The PDK used here is IHP SG13G2 with a modified .lib file: the timing, capacitance and power values were changed, while the .lef, .gds and wire RC files are unchanged. All results below are for the modified .lib, and differ from what the original PDK gives.

$ cat config.mk
export PLATFORM = ihp-sg13g2
export DESIGN_NAME = bcd2bin_arbiter
export DESIGN_NICKNAME = d
export VERILOG_FILES = /design/src/rtl/bcd2bin_arb_pkg.sv /design/src/rtl/bcd2bin_rr_pick.sv /design/src/rtl/bcd2bin_arbiter.sv
export SDC_FILE = /design/constraint.sdc
export NUM_CORES = 1
export LEC_CHECK = 0
export BUFFER_PORTS_ARGS = -buffer_cell sg13g2_buf_1
export CORE_MARGIN = 22
export CORE_UTILIZATION = 53
export DETAILED_ROUTE_END_ITERATION = 8
export LIB_FILES = /design/modified/sg13g2_stdcell_typ_1p20V_25C.lib
export PLACE_DENSITY = 0.87
export SYNTH_ARGS = -nofsm -noshare
export SYNTH_HDL_FRONTEND = slang
export SYNTH_SLANG_ARGS = --single-unit
export TNS_END_PERCENT = 5
$ cat constraint.sdc
create_clock -name clk -period 2 [get_ports clk]
set_input_delay 0.2 -clock clk [delete_from_list [all_inputs] [get_ports clk]]
set_output_delay 0.2 -clock clk [all_outputs]
set_load 0.01 [all_outputs]
$ cat src/rtl/bcd2bin_arb_pkg.sv
// Shared definitions for the bcd2bin arbiter: FSM encoding, datapath widths
// and a helper for sizing requester indices.
package bcd2bin_arb_pkg;

    localparam int BCD_W = 4;
    localparam int BIN_W = 7;
    localparam logic [BCD_W-1:0] BCD_MAX = 4'd9;

    localparam logic [1:0] ST_IDLE  = 2'd0;
    localparam logic [1:0] ST_ISSUE = 2'd1;
    localparam logic [1:0] ST_WAIT  = 2'd2;
    localparam logic [1:0] ST_RESP  = 2'd3;

    function automatic int idx_w(input int n);
        return (n <= 2) ? 1 : $clog2(n);
    endfunction

    function automatic logic bcd_bad(input logic [BCD_W-1:0] d);
        return d > BCD_MAX;
    endfunction

endpackage

$ cat src/rtl/bcd2bin_rr_pick.sv
// Combinational round-robin picker: first set request at or above ptr,
// wrapping around to index 0.
module bcd2bin_rr_pick
    import bcd2bin_arb_pkg::*;
#(
    parameter int NUM_REQ = 4,
    parameter int IDX_W   = idx_w(NUM_REQ)
) (
    input  logic [NUM_REQ-1:0] req_vec,
    input  logic [IDX_W-1:0]   ptr,
    output logic [IDX_W-1:0]   gnt_idx,
    output logic               any_vld
);

    int idx;

    // Scan from farthest to nearest so the nearest candidate overwrites last.
    always_comb begin
        gnt_idx = '0;
        any_vld = 1'b0;
        idx     = 0;
        for (int k = NUM_REQ - 1; k >= 0; k--) begin
            idx = (int'(ptr) + k) % NUM_REQ;
            if (req_vec[IDX_W'(idx)]) begin
                gnt_idx = IDX_W'(idx);
                any_vld = 1'b1;
            end
        end
    end

endmodule

$ cat src/rtl/bcd2bin_arbiter.sv
// Round-robin front end sharing one bcd2bin engine among NUM_REQ requesters.
// Optional result self-check enabled by defining BCD2BIN_ARB_CHECK_EN.
module bcd2bin_arbiter
    import bcd2bin_arb_pkg::*;
#(
    parameter int NUM_REQ        = 4,
    parameter int TIMEOUT_CYCLES = 64
) (
    input  logic                     clk,
    input  logic                     rst_n,
    input  logic [NUM_REQ-1:0]       req_valid,
    output logic [NUM_REQ-1:0]       req_ready,
    input  logic [BCD_W*NUM_REQ-1:0] req_bcd1,
    input  logic [BCD_W*NUM_REQ-1:0] req_bcd0,
    output logic [NUM_REQ-1:0]       rsp_valid,
    input  logic [NUM_REQ-1:0]       rsp_ready,
    output logic [BIN_W-1:0]         rsp_bin,
    output logic                     rsp_err,
    output logic                     eng_start,
    output logic [BCD_W-1:0]         eng_bcd1,
    output logic [BCD_W-1:0]         eng_bcd0,
    input  logic                     eng_ready,
    input  logic                     eng_done_tick,
    input  logic [BIN_W-1:0]         eng_bin,
`ifdef BCD2BIN_ARB_CHECK_EN
    output logic [7:0]               chk_mismatch_cnt,
`endif
    output logic                     busy
);

    localparam int IDX_W = idx_w(NUM_REQ);
    localparam int TMO_W = $clog2(TIMEOUT_CYCLES);
    localparam logic [TMO_W-1:0]   TMO_LAST = TMO_W'(TIMEOUT_CYCLES - 1);
    localparam logic [NUM_REQ-1:0] ONE      = NUM_REQ'(1);

    logic [1:0]       state;
    logic [IDX_W-1:0] ptr;
    logic [IDX_W-1:0] gnt;
    logic [IDX_W-1:0] pick_idx;
    logic             pick_any;
    logic             grant;
    logic [BCD_W-1:0] pick_bcd1;
    logic [BCD_W-1:0] pick_bcd0;
    logic [BCD_W-1:0] bcd1_q;
    logic [BCD_W-1:0] bcd0_q;
    logic [BIN_W-1:0] bin_q;
    logic             err_q;
    logic [TMO_W-1:0] tmo_cnt;
    logic             result_ok;

    bcd2bin_rr_pick #(
        .NUM_REQ (NUM_REQ),
        .IDX_W   (IDX_W)
    ) u_pick (
        .req_vec (req_valid),
        .ptr     (ptr),
        .gnt_idx (pick_idx),
        .any_vld (pick_any)
    );

    assign grant     = (state == ST_IDLE) && eng_ready && pick_any;
    assign pick_bcd1 = req_bcd1[BCD_W*pick_idx +: BCD_W];
    assign pick_bcd0 = req_bcd0[BCD_W*pick_idx +: BCD_W];

    // req_ready is combinational from IDLE, so it is masked while reset is held.
    assign req_ready = (grant && rst_n) ? (ONE << pick_idx) : '0;
    assign rsp_valid = (state == ST_RESP) ? (ONE << gnt) : '0;
    assign rsp_bin   = bin_q;
    assign rsp_err   = err_q;
    assign eng_start = (state == ST_ISSUE);
    assign eng_bcd1  = bcd1_q;
    assign eng_bcd0  = bcd0_q;
    assign busy      = (state != ST_IDLE);

`ifdef BCD2BIN_ARB_CHECK_EN
    logic [BIN_W-1:0] expect_bin;
    assign expect_bin = BIN_W'(bcd1_q) * BIN_W'(10) + BIN_W'(bcd0_q);
    assign result_ok  = (eng_bin == expect_bin);
`else
    assign result_ok  = 1'b1;
`endif

    always_ff @(posedge clk or negedge rst_n) begin
        if (!rst_n) begin
            state   <= ST_IDLE;
            ptr     <= '0;
            gnt     <= '0;
            bcd1_q  <= '0;
            bcd0_q  <= '0;
            bin_q   <= '0;
            err_q   <= 1'b0;
            tmo_cnt <= '0;
`ifdef BCD2BIN_ARB_CHECK_EN
            chk_mismatch_cnt <= '0;
`endif
        end else begin
            case (state)
                ST_IDLE: begin
                    if (grant) begin
                        gnt    <= pick_idx;
                        bcd1_q <= pick_bcd1;
                        bcd0_q <= pick_bcd0;
                        ptr    <= (int'(pick_idx) == NUM_REQ - 1) ? '0 : pick_idx + 1'b1;
                        if (bcd_bad(pick_bcd1) || bcd_bad(pick_bcd0)) begin
                            bin_q <= '0;
                            err_q <= 1'b1;
                            state <= ST_RESP;
                        end else begin
                            state <= ST_ISSUE;
                        end
                    end
                end
                ST_ISSUE: begin
                    tmo_cnt <= '0;
                    state   <= ST_WAIT;
                end
                ST_WAIT: begin
                    // A done_tick coinciding with the last timeout cycle still counts as a result.
                    if (eng_done_tick) begin
                        bin_q <= eng_bin;
                        err_q <= !result_ok;
                        state <= ST_RESP;
`ifdef BCD2BIN_ARB_CHECK_EN
                        if (!result_ok && chk_mismatch_cnt != 8'hFF)
                            chk_mismatch_cnt <= chk_mismatch_cnt + 8'd1;
`endif
                    end else if (tmo_cnt == TMO_LAST) begin
                        bin_q <= '0;
                        err_q <= 1'b1;
                        state <= ST_RESP;
                    end else begin
                        tmo_cnt <= tmo_cnt + 1'b1;
                    end
                end
                default: begin
                    if (rsp_ready[gnt])
                        state <= ST_IDLE;
                end
            endcase
        end
    end

endmodule

$ cat ihp-sg13g2_excerpts/config.mk
# Some lines of ihp-sg13g2/config.mk
# A value set with ?= is a default, which the design's own settings replace.
export DONT_USE_CELLS += \
sg13g2_lgcp_1 \
sg13g2_sighold \
sg13g2_slgcp_1 \
sg13g2_dfrbp_2
export IO_PLACER_V ?= Metal2
export IO_PLACER_H ?= Metal3
export CORE_MARGIN ?= 17.5
export PLACE_DENSITY ?= 0.65
export MIN_ROUTING_LAYER    ?= Metal2
export MAX_ROUTING_LAYER    ?= Metal5
$ cat ihp-sg13g2_excerpts/tech.lef
# Some lines of ihp-sg13g2/lef/sg13g2_tech.lef
LAYER Metal2
  TYPE ROUTING ;
  DIRECTION VERTICAL ;
  PITCH 0.48 ;
  WIDTH 0.20 ;
END Metal2
LAYER Metal3
  TYPE ROUTING ;
  DIRECTION HORIZONTAL ;
  PITCH 0.42 ;
  WIDTH 0.20 ;
END Metal3
LAYER Metal4
  TYPE ROUTING ;
  DIRECTION VERTICAL ;
  PITCH 0.48 ;
  WIDTH 0.20 ;
END Metal4
LAYER Metal5
  TYPE ROUTING ;
  DIRECTION HORIZONTAL ;
  PITCH 0.42 ;
  WIDTH 0.20 ;
END Metal5
# Some lines of ihp-sg13g2/lef/sg13g2_stdcell.lef
SITE CoreSite
  CLASS CORE ;
  SIZE 0.48 BY 3.78 ;
END CoreSite
$ cat ihp-sg13g2_excerpts/setRC.tcl
# Some lines of ihp-sg13g2/setRC.tcl
# Resistance in kohm and capacitance in pF, per um of wire. Final timing uses extracted values instead.
set_layer_rc -layer Metal2 -resistance 2.53519E-03 -capacitance 1.69121E-04
set_layer_rc -layer Metal3 -resistance 1.54329E-03 -capacitance 1.82832E-04
set_layer_rc -layer Metal4 -resistance 6.31424E-04 -capacitance 1.66454E-04
set_layer_rc -layer Metal5 -resistance 6.84051E-04 -capacitance 8.57431E-05
set_wire_rc -signal -resistance 2.07259E-03 -capacitance 1.73072E-04
set_wire_rc -clock -resistance 2.48603E-03 -capacitance 1.44812E-04
$ cat ihp-sg13g2_excerpts/modified/cells.lib
/* modified .lib: these are not the original PDK's values */
/* An excerpt, not the whole library; the values are the modified ones that the flow read. Cells:
   for some kinds of gate, the type with the most total area after synthesis of the first run. It
   also covers part of the worst setup path after layout of the first run. Some of that path's arcs
   have their delay table, with only the index points near the path's slews and loads. Of an arc's
   conditions, only those that set its delay on the path are kept. The other tables are samples, cut
   to their first index points. Everything else is left out. */
/* /design/modified/sg13g2_stdcell_typ_1p20V_25C.lib (modified) */
library (sg13g2_stdcell_typ_1p20V_25C) {
  delay_model : table_lookup;
  capacitive_load_unit (1,pf);
  leakage_power_unit : "1pW";
  time_unit : "1ns";
  voltage_unit : "1V";
  nom_voltage : 1.2;
  power_lut_template (POWER_7x7ds1) {
    variable_1 : input_transition_time;
    variable_2 : total_output_net_capacitance;
  }
  lu_table_template (TIMING_DELAY_7x7ds1) {
    variable_1 : input_net_transition;
    variable_2 : total_output_net_capacitance;
  }
  power_lut_template (passive_POWER_7x1ds1) {
    variable_1 : input_transition_time;
  }
  cell (sg13g2_a221oi_1) {
    area : 14.5152;
    pin (Y) {
      direction : "output";
      function : "!((A1*A2)+(B1*B2)+C1)";
      max_capacitance : 0.3;
      timing () {
        related_pin : "A2";
        timing_sense : negative_unate;
        timing_type : combinational;
        when : "(A1 * B1 * !B2 * !C1)";
        cell_rise (TIMING_DELAY_7x7ds1) {
          index_1 ("0.0186, 0.0966");
          index_2 ("0.001, 0.0234, 0.039");
          values ( \
            "0.135228, 0.362838, 0.51928", \
            "0.169732, 0.398775, 0.555454" \
          );
        }
      }
    }
    pin (A1) {
      direction : "input";
      capacitance : 0.00338187;
      rise_capacitance : 0.00335302;
      fall_capacitance : 0.00341071;
    }
    pin (A2) {
      direction : "input";
      capacitance : 0.00342282;
      rise_capacitance : 0.00347787;
      fall_capacitance : 0.00336778;
    }
    pin (B1) {
      direction : "input";
      capacitance : 0.00333396;
      rise_capacitance : 0.00332448;
      fall_capacitance : 0.00334345;
    }
    pin (B2) {
      direction : "input";
      capacitance : 0.00344347;
      rise_capacitance : 0.00351718;
      fall_capacitance : 0.00336977;
    }
    pin (C1) {
      direction : "input";
      capacitance : 0.00325573;
      rise_capacitance : 0.00334404;
      fall_capacitance : 0.00316741;
    }
  }
  cell (sg13g2_a22oi_1) {
    area : 10.8486;
    cell_leakage_power : 72.2098;
    pin (Y) {
      direction : "output";
      function : "!((A1*A2)+(B1*B2))";
      max_capacitance : 0.3;
    }
    pin (A1) {
      direction : "input";
      capacitance : 0.00353812;
      rise_capacitance : 0.00351185;
      fall_capacitance : 0.00356438;
    }
    pin (A2) {
      direction : "input";
      capacitance : 0.00352909;
      rise_capacitance : 0.00358765;
      fall_capacitance : 0.00347054;
    }
    pin (B1) {
      direction : "input";
      capacitance : 0.00346317;
      rise_capacitance : 0.00361956;
      fall_capacitance : 0.0033068;
    }
    pin (B2) {
      direction : "input";
      capacitance : 0.00343754;
      rise_capacitance : 0.00350982;
      fall_capacitance : 0.00336528;
    }
  }
  cell (sg13g2_and2_1) {
    area : 9.072;
    cell_leakage_power : 63.3006;
    pin (X) {
      direction : "output";
      function : "(A*B)";
      max_capacitance : 0.3;
      timing () {
        related_pin : "A";
        timing_sense : positive_unate;
        timing_type : combinational;
        cell_rise (TIMING_DELAY_7x7ds1) {
          index_1 ("0.0186, 0.0966, 0.174");
          index_2 ("0.001, 0.0234");
          values ( \
            "0.0623196, 0.126977", \
            "0.092578, 0.15815", \
            "0.112434, 0.178783" \
          );
        }
      }
    }
    pin (A) {
      direction : "input";
      capacitance : 0.00254256;
      rise_capacitance : 0.00254437;
      fall_capacitance : 0.00254074;
    }
    pin (B) {
      direction : "input";
      capacitance : 0.00253612;
      rise_capacitance : 0.0025895;
      fall_capacitance : 0.00248274;
    }
  }
  cell (sg13g2_buf_1) {
    area : 7.2576;
    cell_leakage_power : 51.849;
    pin (X) {
      direction : "output";
      function : "A";
      max_capacitance : 0.3;
      timing () {
        related_pin : "A";
        timing_sense : positive_unate;
        timing_type : combinational;
        cell_rise (TIMING_DELAY_7x7ds1) {
          index_1 ("0.0186, 0.0966, 0.174, 0.3294");
          index_2 ("0.001, 0.0234, 0.039, 0.0648");
          values ( \
            "0.054174, 0.125693, 0.173191, 0.251593", \
            "0.090442, 0.162659, 0.210234, 0.288512", \
            "0.113129, 0.186149, 0.233634, 0.312044", \
            "0.14487, 0.220947, 0.268343, 0.346399" \
          );
        }
      }
    }
    pin (A) {
      direction : "input";
      capacitance : 0.00208232;
      rise_capacitance : 0.00210931;
      fall_capacitance : 0.00205533;
    }
  }
  cell (sg13g2_dfrbpq_1) {
    area : 48.9888;
    cell_leakage_power : 285.889;
    pin (Q) {
      direction : "output";
      function : "IQ";
      max_capacitance : 0.3;
      timing () {
        related_pin : "CLK";
        timing_sense : non_unate;
        timing_type : rising_edge;
        cell_rise (TIMING_DELAY_7x7ds1) {
          index_1 ("0.0186, 0.0966, 0.174");
          index_2 ("0.0234, 0.039");
          values ( \
            "0.152874, 0.182762", \
            "0.179194, 0.209162", \
            "0.196822, 0.226783" \
          );
        }
      }
    }
    pin (CLK) {
      direction : "input";
      capacitance : 0.00238192;
      rise_capacitance : 0.00255364;
      fall_capacitance : 0.00218159;
      internal_power () {
        rise_power (passive_POWER_7x1ds1) {
          index_1 ("0.0186, 0.0966");
          values ( \
            "0.0178958, 0.01727" \
          );
        }
      }
    }
    pin (D) {
      direction : "input";
      capacitance : 0.00122087;
      rise_capacitance : 0.0012122;
      fall_capacitance : 0.00122956;
    }
    pin (RESET_B) {
      direction : "input";
      capacitance : 0.00437453;
      rise_capacitance : 0.00438307;
      fall_capacitance : 0.00436741;
    }
    ff (IQ,IQN) {
      clear : "RESET_B'";
      clocked_on : "CLK";
      next_state : "D";
    }
  }
  cell (sg13g2_inv_1) {
    area : 5.4432;
    cell_leakage_power : 49.1425;
    pin (Y) {
      direction : "output";
      function : "!(A)";
      max_capacitance : 0.3;
      timing () {
        related_pin : "A";
        timing_sense : negative_unate;
        timing_type : combinational;
        cell_rise (TIMING_DELAY_7x7ds1) {
          index_1 ("0.0186, 0.0966");
          index_2 ("0.001, 0.0234, 0.039");
          values ( \
            "0.0158348, 0.0653706, 0.0986655", \
            "0.0306717, 0.0980818, 0.132703" \
          );
        }
      }
    }
    pin (A) {
      direction : "input";
      capacitance : 0.00240866;
      rise_capacitance : 0.00245213;
      fall_capacitance : 0.0023652;
    }
  }
  cell (sg13g2_mux2_1) {
    area : 18.144;
    pin (X) {
      direction : "output";
      function : "(!S*A0)+(S*A1)";
      max_capacitance : 0.3;
      timing () {
        related_pin : "S";
        timing_sense : negative_unate;
        timing_type : combinational;
        when : "(A0 * !A1)";
        cell_fall (TIMING_DELAY_7x7ds1) {
          index_1 ("0.0186, 0.0966, 0.174, 0.3294");
          index_2 ("0.001, 0.0234, 0.039");
          values ( \
            "0.105341, 0.15556, 0.183016", \
            "0.130714, 0.180878, 0.208427", \
            "0.146882, 0.196956, 0.224619", \
            "0.170074, 0.22022, 0.247806" \
          );
        }
      }
    }
    pin (A0) {
      direction : "input";
      capacitance : 0.00314202;
      rise_capacitance : 0.00319;
      fall_capacitance : 0.00309403;
    }
    pin (A1) {
      direction : "input";
      capacitance : 0.00325961;
      rise_capacitance : 0.0033074;
      fall_capacitance : 0.00321182;
    }
    pin (S) {
      direction : "input";
      capacitance : 0.00570685;
      rise_capacitance : 0.00575915;
      fall_capacitance : 0.00565455;
    }
  }
  cell (sg13g2_mux4_1) {
    area : 38.1024;
    cell_leakage_power : 227.838;
    pin (X) {
      direction : "output";
      function : "(A0*(!S0*!S1))+(A1*(S0*!S1))+(A2*(!S0*S1))+(A3*(S0*S1))";
      max_capacitance : 0.3;
      internal_power () {
        related_pin : "S1";
        rise_power (POWER_7x7ds1) {
          index_1 ("0.0186, 0.0966, 0.174");
          index_2 ("0.001, 0.0234");
          values ( \
            "0.00840321, 0.00874131", \
            "0.00873475, 0.00914427", \
            "0.00904206, 0.00935179" \
          );
        }
      }
    }
    pin (A0) {
      direction : "input";
      capacitance : 0.00314411;
      rise_capacitance : 0.00319324;
      fall_capacitance : 0.00309498;
    }
    pin (A1) {
      direction : "input";
      capacitance : 0.00311851;
      rise_capacitance : 0.00316462;
      fall_capacitance : 0.0030724;
    }
    pin (A2) {
      direction : "input";
      capacitance : 0.00314259;
      rise_capacitance : 0.00318976;
      fall_capacitance : 0.00309541;
    }
    pin (A3) {
      direction : "input";
      capacitance : 0.00321238;
      rise_capacitance : 0.00325823;
      fall_capacitance : 0.00316651;
    }
    pin (S0) {
      direction : "input";
      capacitance : 0.00932112;
      rise_capacitance : 0.0111086;
      fall_capacitance : 0.0075336;
    }
    pin (S1) {
      direction : "input";
      capacitance : 0.0056704;
      rise_capacitance : 0.00573283;
      fall_capacitance : 0.00560796;
    }
  }
  cell (sg13g2_nand2_1) {
    area : 7.2576;
    cell_leakage_power : 57.6844;
    pin (Y) {
      direction : "output";
      function : "!(A*B)";
      max_capacitance : 0.3;
    }
    pin (A) {
      direction : "input";
      capacitance : 0.00320338;
      rise_capacitance : 0.00324968;
      fall_capacitance : 0.00315708;
    }
    pin (B) {
      direction : "input";
      capacitance : 0.00330571;
      rise_capacitance : 0.00343659;
      fall_capacitance : 0.00317482;
    }
  }
  cell (sg13g2_nand3_1) {
    area : 9.072;
    pin (Y) {
      direction : "output";
      function : "!(A*B*C)";
      max_capacitance : 0.3;
      timing () {
        related_pin : "B";
        timing_sense : negative_unate;
        timing_type : combinational;
        cell_fall (TIMING_DELAY_7x7ds1) {
          index_1 ("0.174, 0.3294, 0.6408");
          index_2 ("0.001, 0.0234");
          values ( \
            "0.073292, 0.193504", \
            "0.0908519, 0.234481", \
            "0.115184, 0.300724" \
          );
        }
      }
    }
    pin (A) {
      direction : "input";
      capacitance : 0.00319654;
      rise_capacitance : 0.00323647;
      fall_capacitance : 0.00315662;
    }
    pin (B) {
      direction : "input";
      capacitance : 0.00334053;
      rise_capacitance : 0.00345755;
      fall_capacitance : 0.00322352;
    }
    pin (C) {
      direction : "input";
      capacitance : 0.00330688;
      rise_capacitance : 0.00344128;
      fall_capacitance : 0.00317248;
    }
  }
  cell (sg13g2_nor2_1) {
    area : 7.2576;
    cell_leakage_power : 66.3388;
    pin (Y) {
      direction : "output";
      function : "!(A+B)";
      max_capacitance : 0.3;
      timing () {
        related_pin : "B";
        timing_sense : negative_unate;
        timing_type : combinational;
        cell_rise (TIMING_DELAY_7x7ds1) {
          index_1 ("0.0186, 0.0966");
          index_2 ("0.001, 0.0234");
          values ( \
            "0.0219751, 0.104088", \
            "0.0361573, 0.125977" \
          );
        }
      }
    }
    pin (A) {
      direction : "input";
      capacitance : 0.00282783;
      rise_capacitance : 0.00280133;
      fall_capacitance : 0.00285434;
    }
    pin (B) {
      direction : "input";
      capacitance : 0.00271473;
      rise_capacitance : 0.00278328;
      fall_capacitance : 0.00264617;
    }
  }
  cell (sg13g2_o21ai_1) {
    area : 9.072;
    cell_leakage_power : 89.9144;
    pin (Y) {
      direction : "output";
      function : "!((A1+A2)*B1)";
      max_capacitance : 0.3;
      timing () {
        related_pin : "A1";
        timing_sense : negative_unate;
        timing_type : combinational;
        cell_rise (TIMING_DELAY_7x7ds1) {
          index_1 ("0.0186, 0.0966");
          index_2 ("0.001, 0.0234, 0.039");
          values ( \
            "0.0414417, 0.138649, 0.20521", \
            "0.0591159, 0.15874, 0.225477" \
          );
        }
      }
      internal_power () {
        related_pin : "B1";
        rise_power (POWER_7x7ds1) {
          index_1 ("0.0186, 0.0966, 0.174");
          index_2 ("0.001, 0.0234");
          values ( \
            "0.0024166, 0.00314943", \
            "0.00219775, 0.00281263", \
            "0.00240933, 0.00260621" \
          );
        }
      }
    }
    pin (A1) {
      direction : "input";
      capacitance : 0.0030344;
      rise_capacitance : 0.00311776;
      fall_capacitance : 0.00295103;
    }
    pin (A2) {
      direction : "input";
      capacitance : 0.00300654;
      rise_capacitance : 0.00317479;
      fall_capacitance : 0.00283829;
    }
    pin (B1) {
      direction : "input";
      capacitance : 0.00288867;
      rise_capacitance : 0.00296966;
      fall_capacitance : 0.00280768;
    }
  }
  cell (sg13g2_or2_1) {
    area : 9.072;
    cell_leakage_power : 94.2139;
    pin (X) {
      direction : "output";
      function : "(A+B)";
      max_capacitance : 0.3;
      timing () {
        related_pin : "A";
        timing_sense : positive_unate;
        timing_type : combinational;
        cell_rise (TIMING_DELAY_7x7ds1) {
          index_1 ("0.0186, 0.0966");
          index_2 ("0.001, 0.0234, 0.039");
          values ( \
            "0.0332564, 0.0721812, 0.0978067", \
            "0.0551829, 0.0944165, 0.120073" \
          );
        }
      }
    }
    pin (A) {
      direction : "input";
      capacitance : 0.00199969;
      rise_capacitance : 0.00199203;
      fall_capacitance : 0.00200733;
    }
    pin (B) {
      direction : "input";
      capacitance : 0.00186067;
      rise_capacitance : 0.00190266;
      fall_capacitance : 0.00181867;
    }
  }
  cell (sg13g2_xnor2_1) {
    area : 14.5152;
    cell_leakage_power : 79.8545;
    pin (Y) {
      direction : "output";
      function : "!(A^B)";
      max_capacitance : 0.3;
      timing () {
        related_pin : "A";
        timing_sense : non_unate;
        timing_type : combinational;
        cell_rise (TIMING_DELAY_7x7ds1) {
          index_1 ("0.0186, 0.0966, 0.174");
          index_2 ("0.001, 0.0234");
          values ( \
            "0.0456927, 0.156589", \
            "0.0688278, 0.18361", \
            "0.0831996, 0.206948" \
          );
        }
      }
    }
    pin (A) {
      direction : "input";
      capacitance : 0.0062964;
      rise_capacitance : 0.00633358;
      fall_capacitance : 0.00625923;
    }
    pin (B) {
      direction : "input";
      capacitance : 0.00569891;
      rise_capacitance : 0.00572276;
      fall_capacitance : 0.00567505;
    }
  }
}
Results with the modified .lib:
; ---- The excerpt's cells in the synthesized netlist of the first run
[synth_cells_by_type]
columns = lib_cell, n, total_area_um2
row1 = dfrbpq_1, 28, 1371.7
row2 = mux4_1, 9, 342.9
row3 = mux2_1, 12, 217.7
row4 = o21ai_1, 18, 163.3
row5 = nand2_1, 20, 145.2
row6 = nor2_1, 12, 87.1
row7 = a22oi_1, 7, 75.9
row8 = inv_1, 9, 49.0
row9 = and2_1, 5, 45.4
row10 = a221oi_1, 3, 43.5
row11 = buf_1, 5, 36.3
row12 = nand3_1, 3, 27.2
row13 = xnor2_1, 1, 14.5
row14 = or2_1, 1, 9.1
row15 = types not in the excerpt (14), 32, 342.9
row16 = total, 165, 2971.7

; ---- Cell delays on the worst setup path of the routed design of the first run
; Extracted parasitics: loads include the wires, and delays are computed at the effective capacitance, not at the whole load.
[layout_path_start]
path_kind = register to output
launch_clock_arrival_ns = 0.2097
[layout_path_arcs]
columns = lib_cell, pins, edge_in_out, input_wire_delay_ns, input_slew_ns, fanout, load_pF, cell_delay_ns, t_out_ns
row1 = dfrbpq_1, CLK -> Q, rise -> rise, 0.0000, 0.0467, 6, 0.0356, 0.1851, 0.3948
row2 = mux2_1, S -> X, rise -> fall, 0.0009, 0.1032, 1, 0.0054, 0.1419, 0.5376
row3 = a221oi_1, A2 -> Y, fall -> rise, 0.0000, 0.0310, 1, 0.0026, 0.1566, 0.6942
row4 = buf_1, A -> X, rise -> rise, 0.0000, 0.1172, 6, 0.0531, 0.2590, 0.9532
row5 = buf_1, A -> X, rise -> rise, 0.0001, 0.2405, 7, 0.0457, 0.2679, 1.2212
row6 = nand3_1, B -> Y, rise -> fall, 0.0013, 0.2087, 2, 0.0070, 0.1110, 1.3335
row7 = nor2_1, B -> Y, fall -> rise, 0.0000, 0.0762, 1, 0.0030, 0.0403, 1.3739
row8 = buf_1, A -> X, rise -> rise, 0.0000, 0.0342, 1, 0.0133, 0.1007, 1.4746
[layout_path_end]
arrival_ns = 1.4748
required_ns = 1.8000
path_slack_ns = 0.3252

Results with the modified .lib:
==> results of run 1 <==
[sequential cells by signal, indices dropped and copies added (netlist names)]
| signal | cells |
|---|---|
| eng_bcd1 | 4 |
| state | 2 |
| eng_bcd0 | 4 |
| ptr | 2 |
| gnt | 2 |
| rsp_bin | 7 |
| rsp_err | 1 |
| tmo_cnt | 6 |
[area by class of cell]
class | instances | area (um2) | share of cell area (%)
clock buffer | 5 | 72.6 | 2.02
inverter | 10 | 56.2 | 1.56
multi-input combinational | 118 | 1450 | 40.2
sequential | 28 | 1370 | 38.1
timing repair buffer | 90 | 653 | 18.1
[worst reg2reg max path, delay by kind of cell (launching register included)]
family | cells | stage delay (ns)
buffers and inverters | 2 | 0.45
and+or+nand+nor | 1 | 0.13
muxes | 2 | 0.37
AOI/OAI and AO/OA | 3 | 0.30
DFF | 1 | 0.19
[cells in the mapped netlist, drive strengths merged]
master,count
dfrbpq,28
a21o,1
nand2b,5
a221oi,3
inv,10
nor2b,2
nand2,20
or2,1
xnor2,1
mux2,13
o21ai,18
nor3,6
nand4,2
a22oi,7
buf,9
and3,1
nor2,12
a21oi,8
mux4,9
nand3,3
and2,5
nor4,1
[final timing paths]
path / from / end / slack [ns]
setup / recovery: ptr[1] / req_ready[1] / 0.33
hold / removal: eng_bin[6] / rsp_bin[6] / 0.18
setup reg to reg: ptr[1] / rsp_err / 0.47
hold reg to reg: rsp_bin[4] / rsp_bin[4] / 0.21
max in group asynchronous: rst_n / tmo_cnt[5] / 1.34
min in group asynchronous: rst_n / eng_bcd0[1] / 0.36
[stage by stage]
step | cell area, um2 | setup WS [ns] | power (mW) | utilization, % | hold slack [ns]
after detailed placement | 3530 | 0.374 | 2.89 | 66.0 | 0.200
after global routing | 3600 | 0.202 | 3.23 | 67.4 | 0.168
after floorplan | 2970 | 0.759 | 2.61 | - | 0.192
final | 3600 | 0.325 | 3.10 | 67.4 | 0.176
after global placement | 3530 | 0.423 | 2.85 | 66.0 | 0.197
after CTS | 3600 | 0.310 | 3.12 | 67.4 | 0.172
[where the power goes]
part	total, mW	internal (mW)	switching, mW
logic	0.968	0.538	0.429
clock network	0.234	0.135	0.0983
registers	1.90	1.77	0.130
[cell families (layout without fill, tap and decap cells)]
logic type | Yosys count | count (layout) | synth area share [%]
compound gates | 37 | 37 | 12.6
xor+xnor | 1 | 1 | 0.488
buf+inv | 19 | 105 | 5.19
flops | 28 | 28 | 46.2
mux | 22 | 22 | 19.5
simple gates | 58 | 58 | 16.1
[metal layers]
metal | GRT usage (%) | share of wire (%) | wire [um] | up-vias
Metal5 | 0 | 0 | 0 | -
Metal1 | - | - | - | 792
Metal2 | 17.7 | 54 | 3730 | 669
Metal3 | 10.2 | 44 | 3050 | 26
Metal4 | 0 | 1.5 | 103 | 0
==> flow_metrics.py, run 1 <==
metrics = {
    "run_status": {
        "status": "completed",
    },
    "timing": {
        "setup_tns_ns": 0,
        "fin_crit_sh_pct": 83.7,
        "max_slew_margin_pct": 86.4,
        "fanout_violations": 0,
        "drv_slew": 0,
        "rsz0062_at_grt": "no",
        "tightestPinTransition_ns": 0.340,
        "hold_viol_final": 0,
        "skew_ns": 0.00463,
        "max_freq_ghz": 0.597,
        "setup_viol": 0,
        "finalCriticalPeriod_ns": 1.67,
    },
    "min_path": {
        "hp-class": "in2reg",
        "min_path_cells": 3,
    },
    "placement": {
        "dp_hpwl_mm": 5.93,
        "gp_congestion": 0.598,
        "port_buffers": 76,
        "placed_cells": 246,
    },
    "die": {
        "die_y_um": 119,
        "tap_cells": 0,
        "core_area_um2": 5340,
        "die_w_um": 119,
        "io_pins": 77,
        "start_util_pct": 55.6,
        "dieArea_um2": 14100,
        "rows": 19,
    },
    "global_routing": {
        "grt_max_degree": 9,
        "grtUsageTotal_pct": 6.75,
        "overflow": 0,
        "grt_pass1_wl_mm": 10.3,
        "antenna_found_initial": 0,
        "grt_pass1_vias": 1497,
    },
    "detailed_routing": {
        "viasPerCell": 5.92,
        "ant_nets": 0,
        "wl_per_cell_um": 27.4,
        "first_iter_violations": 102,
        "drt_pass1_iterations": 4,
        "dr_total_vias": 1487,
        "wl_mm": 6.88,
        "remaining_drc_errors": 0,
    },
    "synthesis": {
        "yosysTopAreaCell": "dfrbpq_1",
        "yosysTopAreaCellShare_pct": 46.2,
        "avgSynthCellArea_um2": 18.0,
        "syn-cell-area_um2": 2970,
        "synth_cell_type_count": 28,
        "synth_nets": 216,
        "ys_seq_area_share_pct": 46.2,
        "ys_seq_elements": 28,
        "synth_cells": 165,
        "yosysWarnings": 1,
        "synth_area_leaders": "dfrbpq_1 46%, mux4_1 12%, mux2_1 7.3%, o21ai_1 5.5%, nand2_1 4.9%",
    },
    "cells_and_area": {
        "antenna_cells": 0,
        "layout.nets": 304,
        "fin_cells": 251,
        "final_common_cell": "buf_1",
        "syn_to_final_growth_pct": 21.1,
        "n_fill_cell": 275,
        "drive_above_1_share_pct": 3.19,
        "mostFrequentLayoutCells": "90 x buf_1, 28 x dfrbpq_1, 20 x nand2_1",
    },
    "worst_setup_path": {
        "path_class": "reg2out",
        "critPathMaxFanout": 7,
        "cp_slowest_stage_delay_ns": 0.27,
        "worstSetupPathDepth": 7,
        "crit_family": "buffers and inverters",
        "crit_arrival_ns": 1.47,
        "cp_num_buf_inv": 3,
        "end_kind": "primary output",
        "cp_common_cell": "buf_1",
        "ff2ff_path_depth": 8,
        "worstPathCellList": "mux2_1, a221oi_1, buf_1, buf_1, nand3_1, nor2_1, buf_1",
        "cp.required_ns": 1.80,
        "critPathLaunchType": "flip-flop",
        "crit_slowest_cell": "buf_1",
    },
    "pwr": {
        "p_leak_nw": 61.4,
        "power.density_nw_per_um2": 862,
        "ir_drop_uv": 5450,
    },
    "job": {
        "drv_cap": 0,
    },
    "clocking": {
        "cts-root-buf": "buf_4",
        "cts_made_buffers": 5,
        "postCtsSetupBuffers": 0,
        "cts_tree": "done",
        "worstSkewPairLatency_ns": 0.21,
        "cts_sinks": 28,
        "htree_levels": 2,
        "postCtsHoldBufs": 0,
        "path_clk_slew_ns": 0.05,
        "cts_resized": 0,
        "clock_path_buffers": 2,
    },
}
Power figures use the tool's default switching activity.
==> inputs of run 2 (changes only) <==
CORE_UTILIZATION = 49   (was 53)
PLACE_DENSITY = 0.81   (was 0.87)
clock period = 1.71 ns   (was 2 ns; I/O delays follow)
Results with the modified .lib:
==> flow_metrics.py, run 2 (synthesized netlist as in run 1, its figures left out) <==
metrics = {
    "cells_and_area": {
        "syn_to_final_growth_pct": 20.9,
        "mostFrequentLayoutCells": "88 x buf_1, 28 x dfrbpq_1, 20 x nand2_1",
        "final_cell_area_um2": 3590,
        "utilization_pct": 61.1,
        "layout.nets": 303,
        "fin_cells": 250,
        "drive_above_1_share_pct": 3.60,
        "final_common_cell": "buf_1",
        "largest_reg_flops": 7,
        "antenna_cells": 0,
    },
    "placement": {
        "placed_cell_area_um2": 3520,
        "port_buffers": 76,
        "gp_congestion": 0.623,
        "placed_cells": 245,
        "dp_hpwl_mm": 5.59,
        "dp_slack_ns": 0.125,
    },
    "job": {
        "drv_cap": 0,
    },
    "pwr": {
        "power.density_nw_per_um2": 1010,
        "p_leak_nw": 76.9,
        "ir_drop_uv": 9590,
    },
    "die": {
        "rows": 20,
        "dieArea_um2": 14900,
        "start_util_pct": 50.6,
        "tap_cells": 0,
        "die_w_um": 122,
        "io_pins": 77,
        "die_y_um": 122,
        "core_area_um2": 5880,
    },
    "clocking": {
        "clock_path_buffers": 2,
        "path_clk_slew_ns": 0.05,
        "cts_sinks": 28,
        "worstSkewPairLatency_ns": 0.21,
        "postCtsSetupBuffers": 0,
        "cts-root-buf": "buf_4",
        "cts_tree": "done",
        "htree_levels": 2,
        "postCtsHoldBufs": 0,
        "cts_made_buffers": 5,
        "cts_resized": 0,
    },
    "detailed_routing": {
        "dr_total_vias": 1450,
        "drt_pass1_iterations": 4,
        "first_iter_violations": 77,
        "ant_nets": 0,
        "wl_mm": 6.53,
        "wl_per_cell_um": 26.1,
        "remaining_drc_errors": 0,
        "viasPerCell": 5.80,
    },
    "global_routing": {
        "grt_pass1_vias": 1529,
        "grtUsageTotal_pct": 6.30,
        "antenna_found_initial": 0,
        "overflow": 0,
        "grt_pass1_wl_mm": 9.89,
        "grt_max_degree": 9,
    },
    "worst_setup_path": {
        "critPathLaunchType": "flip-flop",
        "worstPathCellList": "mux2_1, a221oi_1, buf_2, mux4_1, o21ai_1, buf_1, nand2_1, o21ai_1",
        "cp_slowest_stage_delay_ns": 0.25,
        "crit_arrival_ns": 1.62,
        "cp_common_cell": "o21ai_1",
        "crit_family": "buffers and inverters",
        "end_kind": "flip-flop",
        "cp.required_ns": 1.84,
        "crit_slowest_cell": "buf_2",
        "cp_num_buf_inv": 2,
        "path_class": "reg2reg",
        "critPathMaxFanout": 8,
    },
    "timing": {
        "finalCriticalPeriod_ns": 1.49,
        "skew_ns": 0.00189,
        "fin_crit_sh_pct": 87.3,
        "rsz0062_at_grt": "no",
        "max_slew_margin_pct": 88.5,
        "max_freq_ghz": 0.669,
        "tightestPinTransition_ns": 0.289,
        "drv_slew": 0,
        "hold_viol_final": 0,
        "layout_setup_ws_ns": 0.216,
        "setup_viol": 0,
        "fanout_violations": 0,
        "setup_tns_ns": 0,
    },
    "run_status": {
        "status": "completed",
    },
    "min_path": {
        "hp-class": "in2reg",
    },
}
[run 2: path summary, 6_finish.rpt]
check                      cells after the start          end        from  slack, ns
hold / removal                                 3   rsp_bin[3]  eng_bin[3]       0.15
setup / recovery                               8   rsp_bin[0]      ptr[1]       0.22
setup reg to reg                               8   rsp_bin[0]      ptr[1]       0.22
min in group asynchronous                      1  eng_bcd1[0]       rst_n       0.19
hold reg to reg                                2   rsp_bin[4]  rsp_bin[4]       0.21
max in group asynchronous                      3   rsp_bin[0]       rst_n       1.02
[run 2: area by class of cell]
cell class,instances,area [um2]
multi-input cells,118,1450
inverters,10,56.2
fillers,318,2280
repair buffers,89,648
clock buffers,5,72.6
flip-flops and latches,28,1370
[run 2: through the flow]
stage | power, mW | hold WS (ns)
4_1_cts | 3.63 | 0.142
3_5_place_dp | 3.37 | 0.196
2_1_floorplan | 3.05 | 0.192
6_report | 3.62 | 0.153
5_1_grt | 3.77 | 0.135
3_3_place_gp | 3.34 | 0.194
[run 2: routing by layer]
metal	share of wire, %	wire length, um	track usage [%]	vias to the layer above
Metal1	-	-	-	794
Metal2	48	3110	14.6	636
Metal3	51	3360	11.0	20
Metal4	1.1	69	0	0
Metal5	0	0	0	-
[run 2: power breakdown]
part / switching, mW / internal, mW
Clock: 0.118 / 0.158
Combinational: 0.494 / 0.629
Sequential: 0.147 / 2.07
Total: 0.760 / 2.86
[run 2: worst register-to-register path, stage by stage (launching register included)]
cell and delay (ns):
dfrbpq_1 0.17, mux2_1 0.14, a221oi_1 0.20, buf_2 0.25
mux4_1 0.22, o21ai_1 0.11, buf_1 0.20, nand2_1 0.06
o21ai_1 0.05
==> inputs of run 3 (changes only) <==
CORE_MARGIN = 25   (was 22)
Results with the modified .lib:
==> flow_metrics.py, run 3 (synthesized netlist as in run 1, its figures left out) <==
metrics = {
    "run_status": {
        "status": "completed",
    },
    "timing": {
        "drv_slew": 0,
        "finalCriticalPeriod_ns": 1.57,
        "rsz0062_at_grt": "no",
        "fanout_violations": 0,
        "max_freq_ghz": 0.639,
        "hold_viol_final": 0,
        "setup_tns_ns": 0,
        "whs_ns": 0.156,
        "tightestPinTransition_ns": 0.337,
        "fin_crit_sh_pct": 91.5,
        "max_slew_margin_pct": 86.6,
        "skew_ns": 0.00209,
        "setup_viol": 0,
    },
    "job": {
        "drv_cap": 0,
    },
    "detailed_routing": {
        "first_iter_violations": 99,
        "viasPerCell": 5.56,
        "metal4_wirelength_um": 50,
        "wl_mm": 6.71,
        "drt_pass1_iterations": 4,
        "remaining_drc_errors": 0,
        "dr_wl_metal3_mm": 3.06,
        "wl_metal2_mm": 3.60,
        "ant_nets": 0,
        "wl_per_cell_um": 26.6,
        "dr_total_vias": 1402,
    },
    "worst_setup_path": {
        "r2r-start": "ptr[1]",
        "cp.required_ns": 1.54,
        "r2r_setup_slack_ns": 0.28,
        "worstPathCellList": "mux2_1, a221oi_1, buf_2, buf_1, nand3_1, nor2_1, buf_1",
        "crit_arrival_ns": 1.39,
        "cp_slowest_stage_delay_ns": 0.23,
        "critPathLaunchType": "flip-flop",
        "end_kind": "primary output",
        "critPathMaxFanout": 7,
        "crit_start": "ptr[1]",
        "path_class": "reg2out",
        "crit_slowest_cell": "buf_2",
        "cp_common_cell": "buf_1",
    },
    "pwr": {
        "p_leak_nw": 77.1,
        "ir_drop_uv": 5400,
        "power_mw": 3.60,
        "power.density_nw_per_um2": 999,
    },
    "global_routing": {
        "grt_pass1_vias": 1489,
        "antenna_found_initial": 0,
        "grtUsageTotal_pct": 5.65,
        "grt_max_degree": 9,
        "grt_pass1_wl_mm": 10.1,
        "overflow": 0,
    },
    "clocking": {
        "cts_made_buffers": 5,
        "cts_tree": "done",
        "postCtsHoldBufs": 0,
        "postCtsSetupBuffers": 0,
        "worstSkewPairLatency_ns": 0.20,
        "cts-root-buf": "buf_4",
        "htree_levels": 2,
        "path_clk_slew_ns": 0.05,
        "clock_path_buffers": 2,
        "cts_resized": 0,
        "cts_sinks": 28,
    },
    "cells_and_area": {
        "syn_to_final_growth_pct": 21.4,
        "n_fill_cell": 301,
        "antenna_cells": 0,
        "fin_cells": 252,
        "layout.nets": 305,
        "final_common_cell": "buf_1",
        "largest_reg_flops": 7,
        "utilization_pct": 61.8,
        "drive_above_1_share_pct": 3.57,
        "mostFrequentLayoutCells": "90 x buf_1, 28 x dfrbpq_1, 20 x nand2_1",
    },
    "die": {
        "start_util_pct": 50.9,
        "rows": 20,
        "core_area_um2": 5840,
        "tap_cells": 0,
        "die_y_um": 128,
        "die_w_um": 128,
        "io_pins": 77,
        "dieArea_um2": 16400,
    },
    "placement": {
        "placed_cells": 247,
        "dp_hpwl_mm": 5.90,
        "gp_congestion": 0.614,
        "port_buffers": 76,
    },
    "min_path": {
        "hp-class": "in2reg",
        "hold_path.startpoint": "eng_bin[3]",
    },
}
-- run 3: power by group --
group,internal (mW),total [mW],switching (mW)
Combinational,0.631,1.13,0.497
Clock,0.158,0.268,0.109
Sequential,2.07,2.21,0.136
Total,2.86,3.60,0.742
-- run 3: path summary, 6_finish.rpt --
check | cells after the start | end
worst max-delay path | 7 | req_ready[3]
worst min-delay path | 3 | rsp_bin[3]
worst max register to register | 8 | rsp_bin[5]
worst min register to register | 2 | rsp_bin[1]
max in group asynchronous | 3 | eng_bcd1[2]
min in group asynchronous | 2 | eng_bcd1[1]
-- run 3: metrics by stage --
stage | instance area (um2) | worst slack, ns
2_1_floorplan | 2970 | 0.498
3_3_place_gp | 3540 | 0.272
3_5_place_dp | 3540 | 0.197
4_1_cts | 3610 | 0.120
5_1_grt | 3610 | 0.00328
6_report | 3610 | 0.145
-- run 3: critical path, delay by kind of cell, from the launching register on --
family / cells / cell delay [ns]
compound gates: 1 / 0.19
buf+inv: 3 / 0.55
flops: 1 / 0.17
mux: 1 / 0.14
simple gates: 2 / 0.14
-- run 3: area by class of cell --
class,instances,area [um2],area share (%)
inverters,10,56.2,1.56
flip-flops and latches,28,1370,38.0
multi-input cells,118,1450,40.1
repair buffers,91,662,18.4
clock buffers,5,72.6,2.01
-- run 3: routing by layer --
metal / global-route usage, % / part of all wire [%]
Metal5: 0 / 0
Metal4: 0 / 0.75
Metal3: 9.46 / 46
Metal2: 13.6 / 54
